[src/rtl/salsa20_stream_ctrl_if.sv]
// Stream and keystream-core handshake bundle for salsa20_stream_ctrl.
// master = controller side; slave = data source/sink and core side.
interface salsa20_stream_ctrl_if;
  logic        in_valid;
  logic [63:0] in_data;
  logic        in_ready;
  logic        out_valid;
  logic [63:0] out_data;
  logic        out_ready;
  logic        core_next_chunk;
  logic        core_ready;
  logic        core_valid;
  logic [63:0] core_chunk_key;

  modport master (
    input  in_valid, in_data, out_ready,
    input  core_ready, core_valid, core_chunk_key,
    output in_ready, out_valid, out_data,
    output core_next_chunk
  );

  modport slave (
    output in_valid, in_data, out_ready,
    output core_ready, core_valid, core_chunk_key,
    input  in_ready, out_valid, out_data,
    input  core_next_chunk
  );
endinterface

[src/rtl/salsa20_stream_ctrl.sv]
// Salsa20 keystream sequencer: buffers 8-word blocks, XORs the data stream.
// Ports: clk/rst, start/abort, cfg_* in, busy/done/blocks_used, core_* out, bus.
module salsa20_stream_ctrl #(
  parameter int LEN_W           = 32,
  parameter int WORDS_PER_BLOCK = 8
) (
  input  logic                 clk,
  input  logic                 rst,
  input  logic                 start,
  input  logic                 abort,
  input  logic [3:0]           cfg_rounds,
  input  logic                 cfg_keylength,
  input  logic [255:0]         cfg_key,
  input  logic [63:0]          cfg_nonce,
  input  logic [LEN_W-1:0]     msg_words,
  salsa20_stream_ctrl_if.master bus,
  output logic                 busy,
  output logic                 done,
  output logic [LEN_W-1:0]     blocks_used,
  output logic                 core_init,
  output logic [3:0]           core_rounds,
  output logic                 core_keylength,
  output logic [255:0]         core_key,
  output logic [63:0]          core_nonce
);

  typedef enum logic [2:0] {
    S_IDLE,
    S_INIT,
    S_FETCH,
    S_STREAM,
    S_FLUSH
  } state_e;

  localparam logic [3:0] LAST = 4'(WORDS_PER_BLOCK - 1);
  localparam logic [3:0] FULL = 4'(WORDS_PER_BLOCK);

  state_e             state_q;
  logic [63:0]        kbuf_q [8];
  logic [3:0]         wr_idx_q;
  logic [3:0]         rd_idx_q;
  logic [LEN_W-1:0]   remain_q;
  logic [LEN_W-1:0]   blocks_q;
  logic               out_valid_q;
  logic [63:0]        out_data_q;
  logic               init_q;
  logic               next_q;
  logic [3:0]         rounds_q;
  logic               keylen_q;
  logic [255:0]       key_q;
  logic [63:0]        nonce_q;
  logic               xfer;
  logic               drain_ok;

  // Output register is free when empty or being emptied this cycle.
  assign drain_ok = !out_valid_q || bus.out_ready;

  // rd_idx == FULL means the block is spent and a refetch is pending.
  assign bus.in_ready = !abort && (state_q == S_STREAM) &&
                        (rd_idx_q != FULL) && drain_ok;
  assign xfer = bus.in_valid && bus.in_ready;

  assign done = !abort && (state_q == S_FLUSH) && drain_ok;
  assign busy = (state_q != S_IDLE);

  assign bus.out_valid       = out_valid_q;
  assign bus.out_data        = out_data_q;
  assign bus.core_next_chunk = next_q;
  assign blocks_used         = blocks_q;
  assign core_init           = init_q;
  assign core_rounds         = rounds_q;
  assign core_keylength      = keylen_q;
  assign core_key            = key_q;
  assign core_nonce          = nonce_q;

  always_ff @(posedge clk or negedge rst) begin
    if (!rst) begin
      state_q     <= S_IDLE;
      for (int i = 0; i < 8; i++) kbuf_q[i] <= '0;
      wr_idx_q    <= '0;
      rd_idx_q    <= '0;
      remain_q    <= '0;
      blocks_q    <= '0;
      out_valid_q <= 1'b0;
      out_data_q  <= '0;
      init_q      <= 1'b0;
      next_q      <= 1'b0;
      rounds_q    <= '0;
      keylen_q    <= 1'b0;
      key_q       <= '0;
      nonce_q     <= '0;
    end else begin
      if (xfer) begin
        out_valid_q <= 1'b1;
        out_data_q  <= bus.in_data ^ kbuf_q[rd_idx_q[2:0]];
      end else if (bus.out_ready) begin
        out_valid_q <= 1'b0;
      end

      if (abort) begin
        state_q     <= S_IDLE;
        out_valid_q <= 1'b0;
        init_q      <= 1'b0;
        next_q      <= 1'b0;
        wr_idx_q    <= '0;
        rd_idx_q    <= '0;
      end else begin
        unique case (state_q)
          S_IDLE: begin
            if (start) begin
              blocks_q <= '0;
              if (msg_words == '0) begin
                state_q <= S_FLUSH;
              end else begin
                rounds_q <= cfg_rounds;
                keylen_q <= cfg_keylength;
                key_q    <= cfg_key;
                nonce_q  <= cfg_nonce;
                remain_q <= msg_words;
                wr_idx_q <= '0;
                init_q   <= 1'b1;
                state_q  <= S_INIT;
              end
            end
          end
          S_INIT: begin
            if (bus.core_ready) state_q <= S_FETCH;
          end
          S_FETCH: begin
            if (bus.core_valid && wr_idx_q != FULL) begin
              kbuf_q[wr_idx_q[2:0]] <= bus.core_chunk_key;
              wr_idx_q <= wr_idx_q + 4'd1;
            end
            if (bus.core_valid && wr_idx_q == LAST) begin
              next_q   <= 1'b0;
              blocks_q <= blocks_q + LEN_W'(1);
              rd_idx_q <= '0;
              state_q  <= S_STREAM;
            end else begin
              next_q <= 1'b1;
            end
          end
          S_STREAM: begin
            if (xfer) begin
              rd_idx_q <= rd_idx_q + 4'd1;
              remain_q <= remain_q - LEN_W'(1);
              if (remain_q == LEN_W'(1)) begin
                state_q <= S_FLUSH;
              end else if (rd_idx_q == LAST) begin
                wr_idx_q <= '0;
              end
            end else if (rd_idx_q == FULL &&
                         bus.core_ready) begin
              state_q <= S_FETCH;
            end
          end
          S_FLUSH: begin
            if (drain_ok) begin
              init_q  <= 1'b0;
              state_q <= S_IDLE;
            end
          end
          default: state_q <= S_IDLE;
        endcase
      end
    end
  end

endmodule

[src/flat_wrapper.sv]
// flat-port wrapper written by rule: the top's interface ports become plain ports
module salsa20_stream_ctrl_flat 
#(
  parameter int LEN_W           = 32,
  parameter int WORDS_PER_BLOCK = 8
)
  (clk, rst, start, abort, cfg_rounds, cfg_keylength, cfg_key, cfg_nonce, msg_words, busy, done, blocks_used, core_init, core_rounds, core_keylength, core_key, core_nonce, bus_in_valid, bus_in_data, bus_out_ready, bus_core_ready, bus_core_valid, bus_core_chunk_key, bus_in_ready, bus_out_valid, bus_out_data, bus_core_next_chunk);
  salsa20_stream_ctrl_if bus_i ();
  input  logic clk;
  input  logic rst;
  input  logic start;
  input  logic abort;
  input  logic [3:0] cfg_rounds;
  input  logic cfg_keylength;
  input  logic [255:0] cfg_key;
  input  logic [63:0] cfg_nonce;
  input  logic [LEN_W-1:0] msg_words;
  output logic busy;
  output logic done;
  output logic [LEN_W-1:0] blocks_used;
  output logic core_init;
  output logic [3:0] core_rounds;
  output logic core_keylength;
  output logic [255:0] core_key;
  output logic [63:0] core_nonce;
  input wire logic [$bits(bus_i.in_valid)-1:0] bus_in_valid;
  input wire logic [$bits(bus_i.in_data)-1:0] bus_in_data;
  input wire logic [$bits(bus_i.out_ready)-1:0] bus_out_ready;
  input wire logic [$bits(bus_i.core_ready)-1:0] bus_core_ready;
  input wire logic [$bits(bus_i.core_valid)-1:0] bus_core_valid;
  input wire logic [$bits(bus_i.core_chunk_key)-1:0] bus_core_chunk_key;
  output wire logic [$bits(bus_i.in_ready)-1:0] bus_in_ready;
  output wire logic [$bits(bus_i.out_valid)-1:0] bus_out_valid;
  output wire logic [$bits(bus_i.out_data)-1:0] bus_out_data;
  output wire logic [$bits(bus_i.core_next_chunk)-1:0] bus_core_next_chunk;
  assign bus_i.in_valid = bus_in_valid;
  assign bus_i.in_data = bus_in_data;
  assign bus_i.out_ready = bus_out_ready;
  assign bus_i.core_ready = bus_core_ready;
  assign bus_i.core_valid = bus_core_valid;
  assign bus_i.core_chunk_key = bus_core_chunk_key;
  assign bus_in_ready = bus_i.in_ready;
  assign bus_out_valid = bus_i.out_valid;
  assign bus_out_data = bus_i.out_data;
  assign bus_core_next_chunk = bus_i.core_next_chunk;
  salsa20_stream_ctrl #(.LEN_W(LEN_W), .WORDS_PER_BLOCK(WORDS_PER_BLOCK)) u_core (.clk(clk), .rst(rst), .start(start), .abort(abort), .cfg_rounds(cfg_rounds), .cfg_keylength(cfg_keylength), .cfg_key(cfg_key), .cfg_nonce(cfg_nonce), .msg_words(msg_words), .bus(bus_i), .busy(busy), .done(done), .blocks_used(blocks_used), .core_init(core_init), .core_rounds(core_rounds), .core_keylength(core_keylength), .core_key(core_key), .core_nonce(core_nonce));
endmodule
[config.mk]
export PLATFORM = ihp-sg13g2
export DESIGN_NAME = salsa20_stream_ctrl_flat
export DESIGN_NICKNAME = d
export VERILOG_FILES = /design/src/rtl/salsa20_stream_ctrl_if.sv /design/src/rtl/salsa20_stream_ctrl.sv /design/src/flat_wrapper.sv
export SDC_FILE = /design/constraint.sdc
export NUM_CORES = 1
export LEC_CHECK = 0
export BUFFER_PORTS_ARGS = -buffer_cell sg13g2_buf_4
export CELL_PAD_IN_SITES_DETAIL_PLACEMENT = 0
export CELL_PAD_IN_SITES_GLOBAL_PLACEMENT = 1
export CORE_MARGIN = 17
export CORE_UTILIZATION = 45
export CTS_BUF_LIST = sg13g2_buf_8
export DETAILED_ROUTE_END_ITERATION = 16
export PLACE_DENSITY_LB_ADDON = 0.1
export RECOVER_POWER = 50
export SETUP_SLACK_MARGIN = 0.15
export SLEW_MARGIN = 20
export SYNTH_ARGS = -nofsm -noshare
export SYNTH_HDL_FRONTEND = slang
export SYNTH_SLANG_ARGS = --single-unit
[constraint.sdc]
create_clock -name clk -period 1.65 [get_ports clk]
set_input_delay 0.33 -clock clk [delete_from_list [all_inputs] [get_ports clk]]
set_output_delay 0.33 -clock clk [all_outputs]
set_load 0.1 [all_outputs]
==> results of run 1 <==
report_power, final:
part / total [W] / internal [W] / switching (W)
clock network: 0.0142 / 0.00793 / 0.00627
registers: 0.0439 / 0.0411 / 0.00272
logic: 0.0352 / 0.0122 / 0.0230
total: 0.0932 / 0.0613 / 0.0320
per-stage QoR:
step | hold slack, ns | setup TNS [ns] | setup slack (ns)
4_1_cts | 0.0000235 | 0 | 0.00829
3_5_place_dp | 0.280 | -65.11 | -0.326
3_3_place_gp | 0.273 | -56.43 | -0.320
5_1_grt | -0.0178 | -0.221 | -0.0531
6_report | 0.0695 | 0 | 0.0640
2_1_floorplan | 0.269 | 0 | 0.106
state kept, by name, summed over array words and instances, names as in the netlist:
register,count
u_core.remain_q,32
u_core.rd_idx_q,4
u_core.core_rounds,4
u_core.state_q,3
u_core.core_key,256
u_core.kbuf_q,512
u_core.blocks_used,32
u_core.core_nonce,64
u_core.core_keylength,1
u_core.bus.out_data,64
u_core.wr_idx_q,4
u_core.bus.core_next_chunk,1
u_core.bus.out_valid,1
u_core.core_init,1
critical path, cell delays in order, from the launching register on:
cell	delay, ns
dfrbpq_2	0.21
buf_8	0.08
nand3b_1	0.12
buf_1	0.10
buf_1	0.06
buf_1	0.06
buf_1	0.06
buf_1	0.06
buf_1	0.06
buf_2	0.07
buf_8	0.09
buf_16	0.08
nor3_2	0.15
a22oi_1	0.10
nor2_1	0.09
a21o_1	0.08
logic make-up after synthesis:
kind of cell,count (synthesis)
buffers and inverters,329
XOR/XNOR,82
AO/OA/AOI/OAI,230
AND/OR/NAND/NOR,339
flip-flops,979
multiplexers,1031
synthesized netlist by cell type:
cell	count	area, µm²
xnor2_1	80	1160
nand2_1	107	777
dfrbpq_1	979	48000
a21oi_1	47	426
buf_4	67	973
and2_1	19	172
buf_2	64	581
nand4_1	18	196
or4_1	3	43.5
a221oi_1	2	29.0
nand2_2	1	10.9
nor2_2	4	43.5
inv_1	32	174
nand2b_1	14	127
nor4_1	24	261
nand3_1	30	272
a21o_1	13	165
mux4_1	128	4880
xor2_1	2	29.0
nor2b_1	7	63.5
nand3b_1	4	50.8
mux2_1	903	16400
or2_1	13	118
and4_1	1	14.5
o21ai_1	144	1310
buf_1	119	864
nor3_2	3	49.0
nor3_1	29	263
buf_8	47	1110
or3_1	3	38.1
nor4_2	5	109
a22oi_1	24	260
and3_1	2	25.4
nor2_1	52	377
worst max path at each step:
| stage | from | to | slack [ns] | cells past startpoint |
|---|---|---|---|---|
| 2_1_floorplan | u_core.blocks_used[3] | u_core.blocks_used[24] | 0.11 | 10 |
| 3_3_place_gp | abort | u_core.kbuf_q[270] | -0.32 | 7 |
| 3_5_place_dp | msg_words[11] | u_core.core_key[140] | -0.33 | 11 |
| 4_1_cts | u_core.state_q[2] | bus_in_ready | 0.008 | 5 |
| 5_1_grt | u_core.state_q[1] | u_core.remain_q[21] | -0.05 | 15 |
| 6_report | u_core.state_q[1] | u_core.remain_q[22] | 0.06 | 15 |
final cells by class:
class | count | area share (%)
clock buffer | 177 | 3.83
sequential | 979 | 44.1
multi-input combinational | 1682 | 25.6
inverter | 32 | 0.162
timing repair buffer | 1939 | 26.3
clock inverter | 3 | 0.0183
per-layer routing:
layer	global-route usage (%)	part of all wire, %
Metal2	28.8	53
Metal3	19.9	45
Metal4	0.102	1.7
Metal5	0.0309	0.089
repair_timing:
| item | CTS | global route |
|---|---|---|
| setup buffers | 28 | 79 |
| hold buffers | 184 | 153 |
| gates resized for setup | 42 | 278 |
| endpoints found under the hold margin | 186 | 184 |
| pin swaps | 13 | 66 |
| setup endpoints to repair | 407 | 634 |
| gates cloned | 0 | 0 |
==> metrics.txt, run 1 <==
final worst-path cycle share=96.1%; Hold Crit Depth=2; max-fanout violation count=1; Placed Cells=4188; fraction of layout cells with a size suffix above 1=31.1%; largest net degree at the start of global routing=17; wirelength, routed=203 mm; HPWL after detailed placement=154 mm; FF-to-FF setup slack=0.06 ns; # diodes=0; Slew Viols, Final=0; cts bufs inserted=172; post-synthesis simple-gate area fraction=3.80%; Setup crit end kind=flip-flop; fraction of synthesized area in multiplexers=26.8%; status=finished with violations; first-pass GRT wire length=285 mm; Crit Path Class=reg2reg; DR vias/cell=6.46; syn nets=3483; r2r endpoint=u_core.remain_q[22]; num tapcells=0; worst r2r src=u_core.state_q[1]; Arr. time, crit path=1.93 ns; Distinct cells, synth=34; wl on Metal2=108 mm; Avg Inst Size Synth=26.5 µm²; Layout Area Growth over Synthesis=37.4%; Slew HR=85.8%; routed length on Metal3=91.0 mm; # nets final=5299; num rows=110; GRT Residual Overflow=0; DRT iter0 DRCs=1537; xor and xnor area share after synthesis=1.50%; area of the multi-input gates=27900 µm²; Max H-tree Level=5; Detailed Routing Iterations Pass 1=4; post-synthesis compound-gate area fraction=2.76%; Seq/Total Area, Yosys=60.5%; CP max FO=6; die area=206000 µm²; CTS sink count=979; routability congestion estimate=0.616; Layout Utilization=62.5%; worst path required time=1.99 ns; Yosys reg bits=979; Worst Max-Slew Pin Slew=0.356 ns; Port Buffers=919; Clock Tree Root=buf_8; most frequent cells in the layout=buf_4 (967), dfrbpq_1 (952), mux2_1 (903); Mapped Cells=2990; final setup fails=0; core area=174000 µm²; Clock Tree Buf Depth=4; Antenna Nets Post-Route=0; fill count=7759; Hold Path Sink=u_core.core_nonce[43]; clk_skew=0.0128 ns; min-delay src=cfg_nonce[43]; die width=454 µm; startpoint type of the worst setup path=flip-flop; Wirelength per Cell=42.1 µm; total number of vias=31094; Final Hold Viols=0; DRC=0; Tmin final=1.59 ns; PD cells=856 nW/µm²; initial antenna violation count=3; io pins=920; leakage power=5200 nW; WL Metal4=3.51 mm; Die Height=454 µm; Hold Crit Class=in2reg; Total GRT Usage=12.0%; max cap viols=0; failing checks=max-fanout violations; most common cell after layout, fill and taps aside=buf_4; IR Drop Worst-Case VDD=21.3 mV; clock-pin slew on the worst setup and hold paths=0.04 ns; vias in the first global route=33108; Mapped Area=79300 µm²; total design power=0.0932 W; Fmax=631 MHz; Clock Latency Late Sink=0.46 ns; CTS tree=built; FF-to-FF path depth=15; Reg area=48000 µm²; Ys Warns=1; Initial Util=45.5%; Area after DPL=95800 µm²; RSZ-0062 raised after global routing=yes; final instance area=109000 µm²; Finished Layout Cells=4812; largest family of logic cells by synthesized area=multiplexers
Power figures use the tool's default switching activity.
==> run 2, diff against run 1 <==
- CORE_MARGIN: 17 -> 25
- SKIP_LAST_GASP: unset -> 1
==> run 2 against run 1 <==
Against the previous run: the run still ends with max-fanout violations unresolved; setup slack got worse by 0.016 ns; hold slack improved by 0.015 ns; global-route usage fell by 0.80 points; combinational power fell by 2%; sequential power barely moved; utilization fell by 1.1 points; fmax fell by 0.98%; via count fell by 1.8%.
==> metrics.txt, run 2 (synthesis gave the netlist of run 1 again) <==
die area=221000 µm²; status=finished with violations; Crit path largest cell delay=0.20 ns; Tmin final=1.60 ns; most frequent cells in the layout=buf_4 (976), dfrbpq_1 (952), mux2_1 (902); Slew HR=84.3%; Antenna Nets Post-Route=0; Setup crit end kind=primary output; fraction of layout cells with a size suffix above 1=30.0%; DRC=0; total design power=0.0925 W; Final Hold Viols=0; Initial Util=45.5%; CP cell instances=buf_8, nand3b_1, nor2_2, and2_2, buf_16; Port Buffers=919; PD cells=866 nW/µm²; Slew Viols, Final=0; leakage power=5250 nW; CTS sink count=979; CP max FO=5; routability congestion estimate=0.652; Crit Path Class=reg2out; Max H-tree Level=5; Detailed Routing Iterations Pass 1=5; clock-pin slew on the worst setup and hold paths=0.03 ns; total number of vias=30520; max-fanout violation count=1; max cap viols=0; cts bufs inserted=172; DR vias/cell=6.41; num tapcells=0; wl on Metal2=108 mm; Clock Latency Late Sink=0.46 ns; IR Drop Worst-Case VDD=27.7 mV; core area=174000 µm²; clk_skew=0.0120 ns; Clock Tree Buf Depth=4; final setup fails=0; RSZ-0062 raised after global routing=yes; Layout Utilization=61.3%; max FFs per register=512; Setup WS post-layout=0.0483 ns; Clock Tree Root=buf_8; Worst Max-Slew Pin Slew=0.394 ns; initial antenna violation count=3; WL Metal4=3.10 mm; Arr. time, crit path=1.27 ns; most common cell after layout, fill and taps aside=buf_4; Layout Area Growth over Synthesis=34.8%; GRT Residual Overflow=0; # nets final=5252; Total GRT Usage=11.2%; DRT iter0 DRCs=1436; num rows=110; slowest CP cell=dfrbpq_2; startpoint type of the worst setup path=flip-flop; largest net degree at the start of global routing=17; vias in the first global route=32475; Hold Crit Class=in2reg; Top reg by flops=u_core.kbuf_q; Fmax=624 MHz; routed length on Metal3=92.1 mm; Wirelength per Cell=42.7 µm; HPWL after detailed placement=158 mm; worst path required time=1.32 ns; CTS tree=built; Die Height=470 µm; final worst-path cycle share=97.1%; pre-CTS setup slack=-0.141 ns; failing checks=max-fanout violations; fill count=7928; first-pass GRT wire length=282 mm; io pins=920; wirelength, routed=204 mm; die width=470 µm; # diodes=0
[run 2: timing repair]
action | CTS | global route
hold endpoints to repair | 160 | 174
gates resized for setup | 29 | 145
pin swaps | 7 | 35
setup buffers | 14 | 38
hold buffers | 160 | 170
endpoints found under the setup margin | 115 | 582
[run 2: power breakdown]
group / switching, W / internal, W
Clock: 0.00618 / 0.00796
Sequential: 0.00270 / 0.0411
Combinational: 0.0229 / 0.0117
[run 2: path summary, 6_finish.rpt]
kind,to,cells after the start,startpoint,slack (ns)
min in group asynchronous,u_core.kbuf_q[347],1,rst,0.24
max in group asynchronous,u_core.core_nonce[18],5,rst,0.17
hold reg to reg,u_core.bus.out_data[20],2,u_core.bus.out_data[20],0.29
hold / removal,u_core.core_key[3],2,cfg_key[3],0.08
setup / recovery,bus_in_ready,5,u_core.state_q[2],0.05
setup reg to reg,u_core.wr_idx_q[2],13,u_core.state_q[2],0.08
[run 2: cell type report]
type                       count  area [µm²]  area share, %
clock buffer                 178        4200           3.93
inverter                      32         176          0.165
timing repair buffer        1892       26600           24.9
multi-input combinational   1682       27900           26.1
sequential                   979       48000           44.9
clock inverter                 2        10.9         0.0102
[run 2: layer usage]
layer / GRT usage [%] / part of all wire (%)
Metal5: 0.0670 / 0.19
Metal4: 0.144 / 1.5
Metal3: 18.7 / 45
Metal2: 26.6 / 53
[run 2: critical path: cells and delay by family, from the launching register on]
kind                   cells  cell delay, ns
buffers and inverters      2            0.18
DFF                        1            0.20
and+or+nand+nor            3            0.44
[run 2: stage by stage]
step,setup TNS (ns),instance area (µm²),std cells,hold WS [ns]
after floorplan,0,79400,2990,0.269
after global placement,-27.90,95900,4199,0.274
after detailed placement,-29.47,95900,4203,0.279
after CTS,0,103000,4557,0.0000155
after global routing,-0.0853,107000,4765,-0.00196
final,0,107000,4765,0.0847
==> run 3, diff against run 2 <==
- PLACE_DENSITY: unset -> 0.89
- PLACE_DENSITY_LB_ADDON: 0.1 -> unset
==> run 3 against run 2 <==
Against the previous run: the run ends with max-fanout violations, negative setup slack unresolved; critical path type is now reg2reg; sequential cell count did not move; largest cell class unchanged; fmax fell by 3.8%; setup slack got worse by 0.064 ns; sequential power rose by 2%; clock-buffer cell count rose by 1; register-to-register slack got worse by 0.096 ns; sequential share of layout area barely moved; power rose by 1.6%; utilization rose by 0.052 points.
==> metrics.txt, run 3 (synthesis gave the netlist of run 1 again) <==
Clock Tree Buf Depth=4; Hold Crit Class=in2reg; CTS sink count=979; Clock Tree Root=buf_8; Slew HR=78.6%; # diodes=0; total design power=0.0940 W; leakage power=5360 nW; Wirelength per Cell=50.5 µm; Total GRT Usage=12.2%; min-delay src=cfg_key[225]; vias in the first global route=31575; # nets final=5268; clock-pin slew on the worst setup and hold paths=0.04 ns; max FFs per register=512; worst path required time=1.99 ns; fraction of layout cells with a size suffix above 1=26.2%; DRC=0; final setup fails=2; DRT iter0 DRCs=2766; largest net degree at the start of global routing=17; RSZ-0062 raised after global routing=yes; Hold Path Sink=u_core.core_key[225]; Slew Viols, Final=0; max cap viols=0; fill count=7379; worst r2r src=u_core.state_q[2]; Final Hold Viols=0; wirelength, routed=242 mm; Worst Max-Slew Pin Slew=0.537 ns; routed length on Metal3=106 mm; Clock Latency Late Sink=0.47 ns; Layout Area Growth over Synthesis=34.9%; Setup crit end kind=flip-flop; core area=174000 µm²; Initial Util=45.5%; failing checks=max-fanout violations, negative setup slack; Tmin final=1.67 ns; Hold Crit Depth=2; WL Metal4=17.3 mm; Arr. time, crit path=2.00 ns; Die Height=470 µm; Fmax=600 MHz; HPWL after detailed placement=170 mm; PD cells=879 nW/µm²; Crit Path Class=reg2reg; startpoint type of the worst setup path=flip-flop; initial antenna violation count=0; Top reg by flops=u_core.kbuf_q; Port Buffers=919; FF-to-FF path depth=14; max-fanout violation count=1; r2r endpoint=u_core.wr_idx_q[0]; Finished Layout Cells=4784; FF-to-FF setup slack=-0.02 ns; first-pass GRT wire length=298 mm; most frequent cells in the layout=dfrbpq_1 (951), mux2_1 (903), buf_4 (774); CTS tree=built; clk_skew=0.0172 ns; routability congestion estimate=0.763; die area=221000 µm²; cts bufs inserted=173; die width=470 µm; Max H-tree Level=5; DR vias/cell=6.90; GRT Residual Overflow=0; Setup WS post-layout=-0.0156 ns; io pins=920; num rows=110; wl on Metal2=117 mm; num tapcells=0; Placed Cells=4177; Detailed Routing Iterations Pass 1=5; Layout Utilization=61.4%; total number of vias=33026; status=finished with violations; IR Drop Worst-Case VDD=15.6 mV; most common cell after layout, fill and taps aside=dfrbpq_1; Antenna Nets Post-Route=0; CP max FO=7; final worst-path cycle share=101%
run 3: worst max path at each step:
stage               slack [ns]                  start                endpoint
CTS                      0.005      u_core.state_q[0]                    done
floorplan                 0.11  u_core.blocks_used[3]  u_core.blocks_used[24]
detailed placement       -0.33           msg_words[8]    u_core.core_key[167]
finish                   -0.02      u_core.state_q[2]      u_core.wr_idx_q[0]
global placement         -0.14          msg_words[26]      u_core.remain_q[1]
global route             -0.16      u_core.state_q[0]      u_core.wr_idx_q[0]
run 3: worst max-delay path: stages (launching register included):
cell	delay [ns]
dfrbpq_2	0.20
buf_8	0.09
nand3b_1	0.14
nor2_2	0.09
buf_1	0.08
buf_1	0.07
buf_1	0.07
buf_1	0.07
buf_1	0.09
buf_8	0.08
nand4_1	0.12
o21ai_1	0.15
buf_2	0.12
nor2_2	0.05
mux2_1	0.13
run 3: stage by stage:
step / hold slack (ns) / setup TNS (ns) / setup WS [ns] / instance area, µm²
2_1_floorplan: 0.269 / 0 / 0.106 / 79400
3_3_place_gp: 0.273 / -29.95 / -0.137 / 95500
3_5_place_dp: 0.279 / -42.74 / -0.335 / 95500
4_1_cts: 0.000217 / 0 / 0.00482 / 102000
5_1_grt: -0.0285 / -0.916 / -0.158 / 107000
6_report: 0.0697 / -0.0309 / -0.0156 / 107000
run 3: layout make-up:
cell class | instances | area (µm²) | share of cell area (%)
flip-flops and latches | 979 | 48000 | 44.9
multi-input cells | 1682 | 27900 | 26.1
repair buffers | 1907 | 26600 | 24.9
clock buffers | 179 | 4220 | 3.95
inverters | 32 | 176 | 0.165
clock inverters | 5 | 30.8 | 0.0288
run 3: timing repair:
action | 4_1_cts | 5_1_grt
endpoints found under the hold margin | 85 | 229
pin swaps | 8 | 45
endpoints found under the setup margin | 535 | 772
setup buffers | 20 | 93
hold buffers | 85 | 225
resized for setup | 41 | 285
run 3: metal layers:
metal | part of all wire, % | vias up | track usage (%)
Metal1 | - | 15259 | -
Metal2 | 48 | 16316 | 28.3
Metal3 | 44 | 1405 | 20.3
Metal4 | 7.1 | 46 | 0.783
Metal5 | 0.38 | - | 0.137
run 3: power by group:
group | total, W | switching (W) | internal (W)
sequential | 0.0445 | 0.00339 | 0.0411
combinational | 0.0349 | 0.0245 | 0.0104
clock | 0.0146 | 0.00657 | 0.00802
total | 0.0940 | 0.0344 | 0.0596
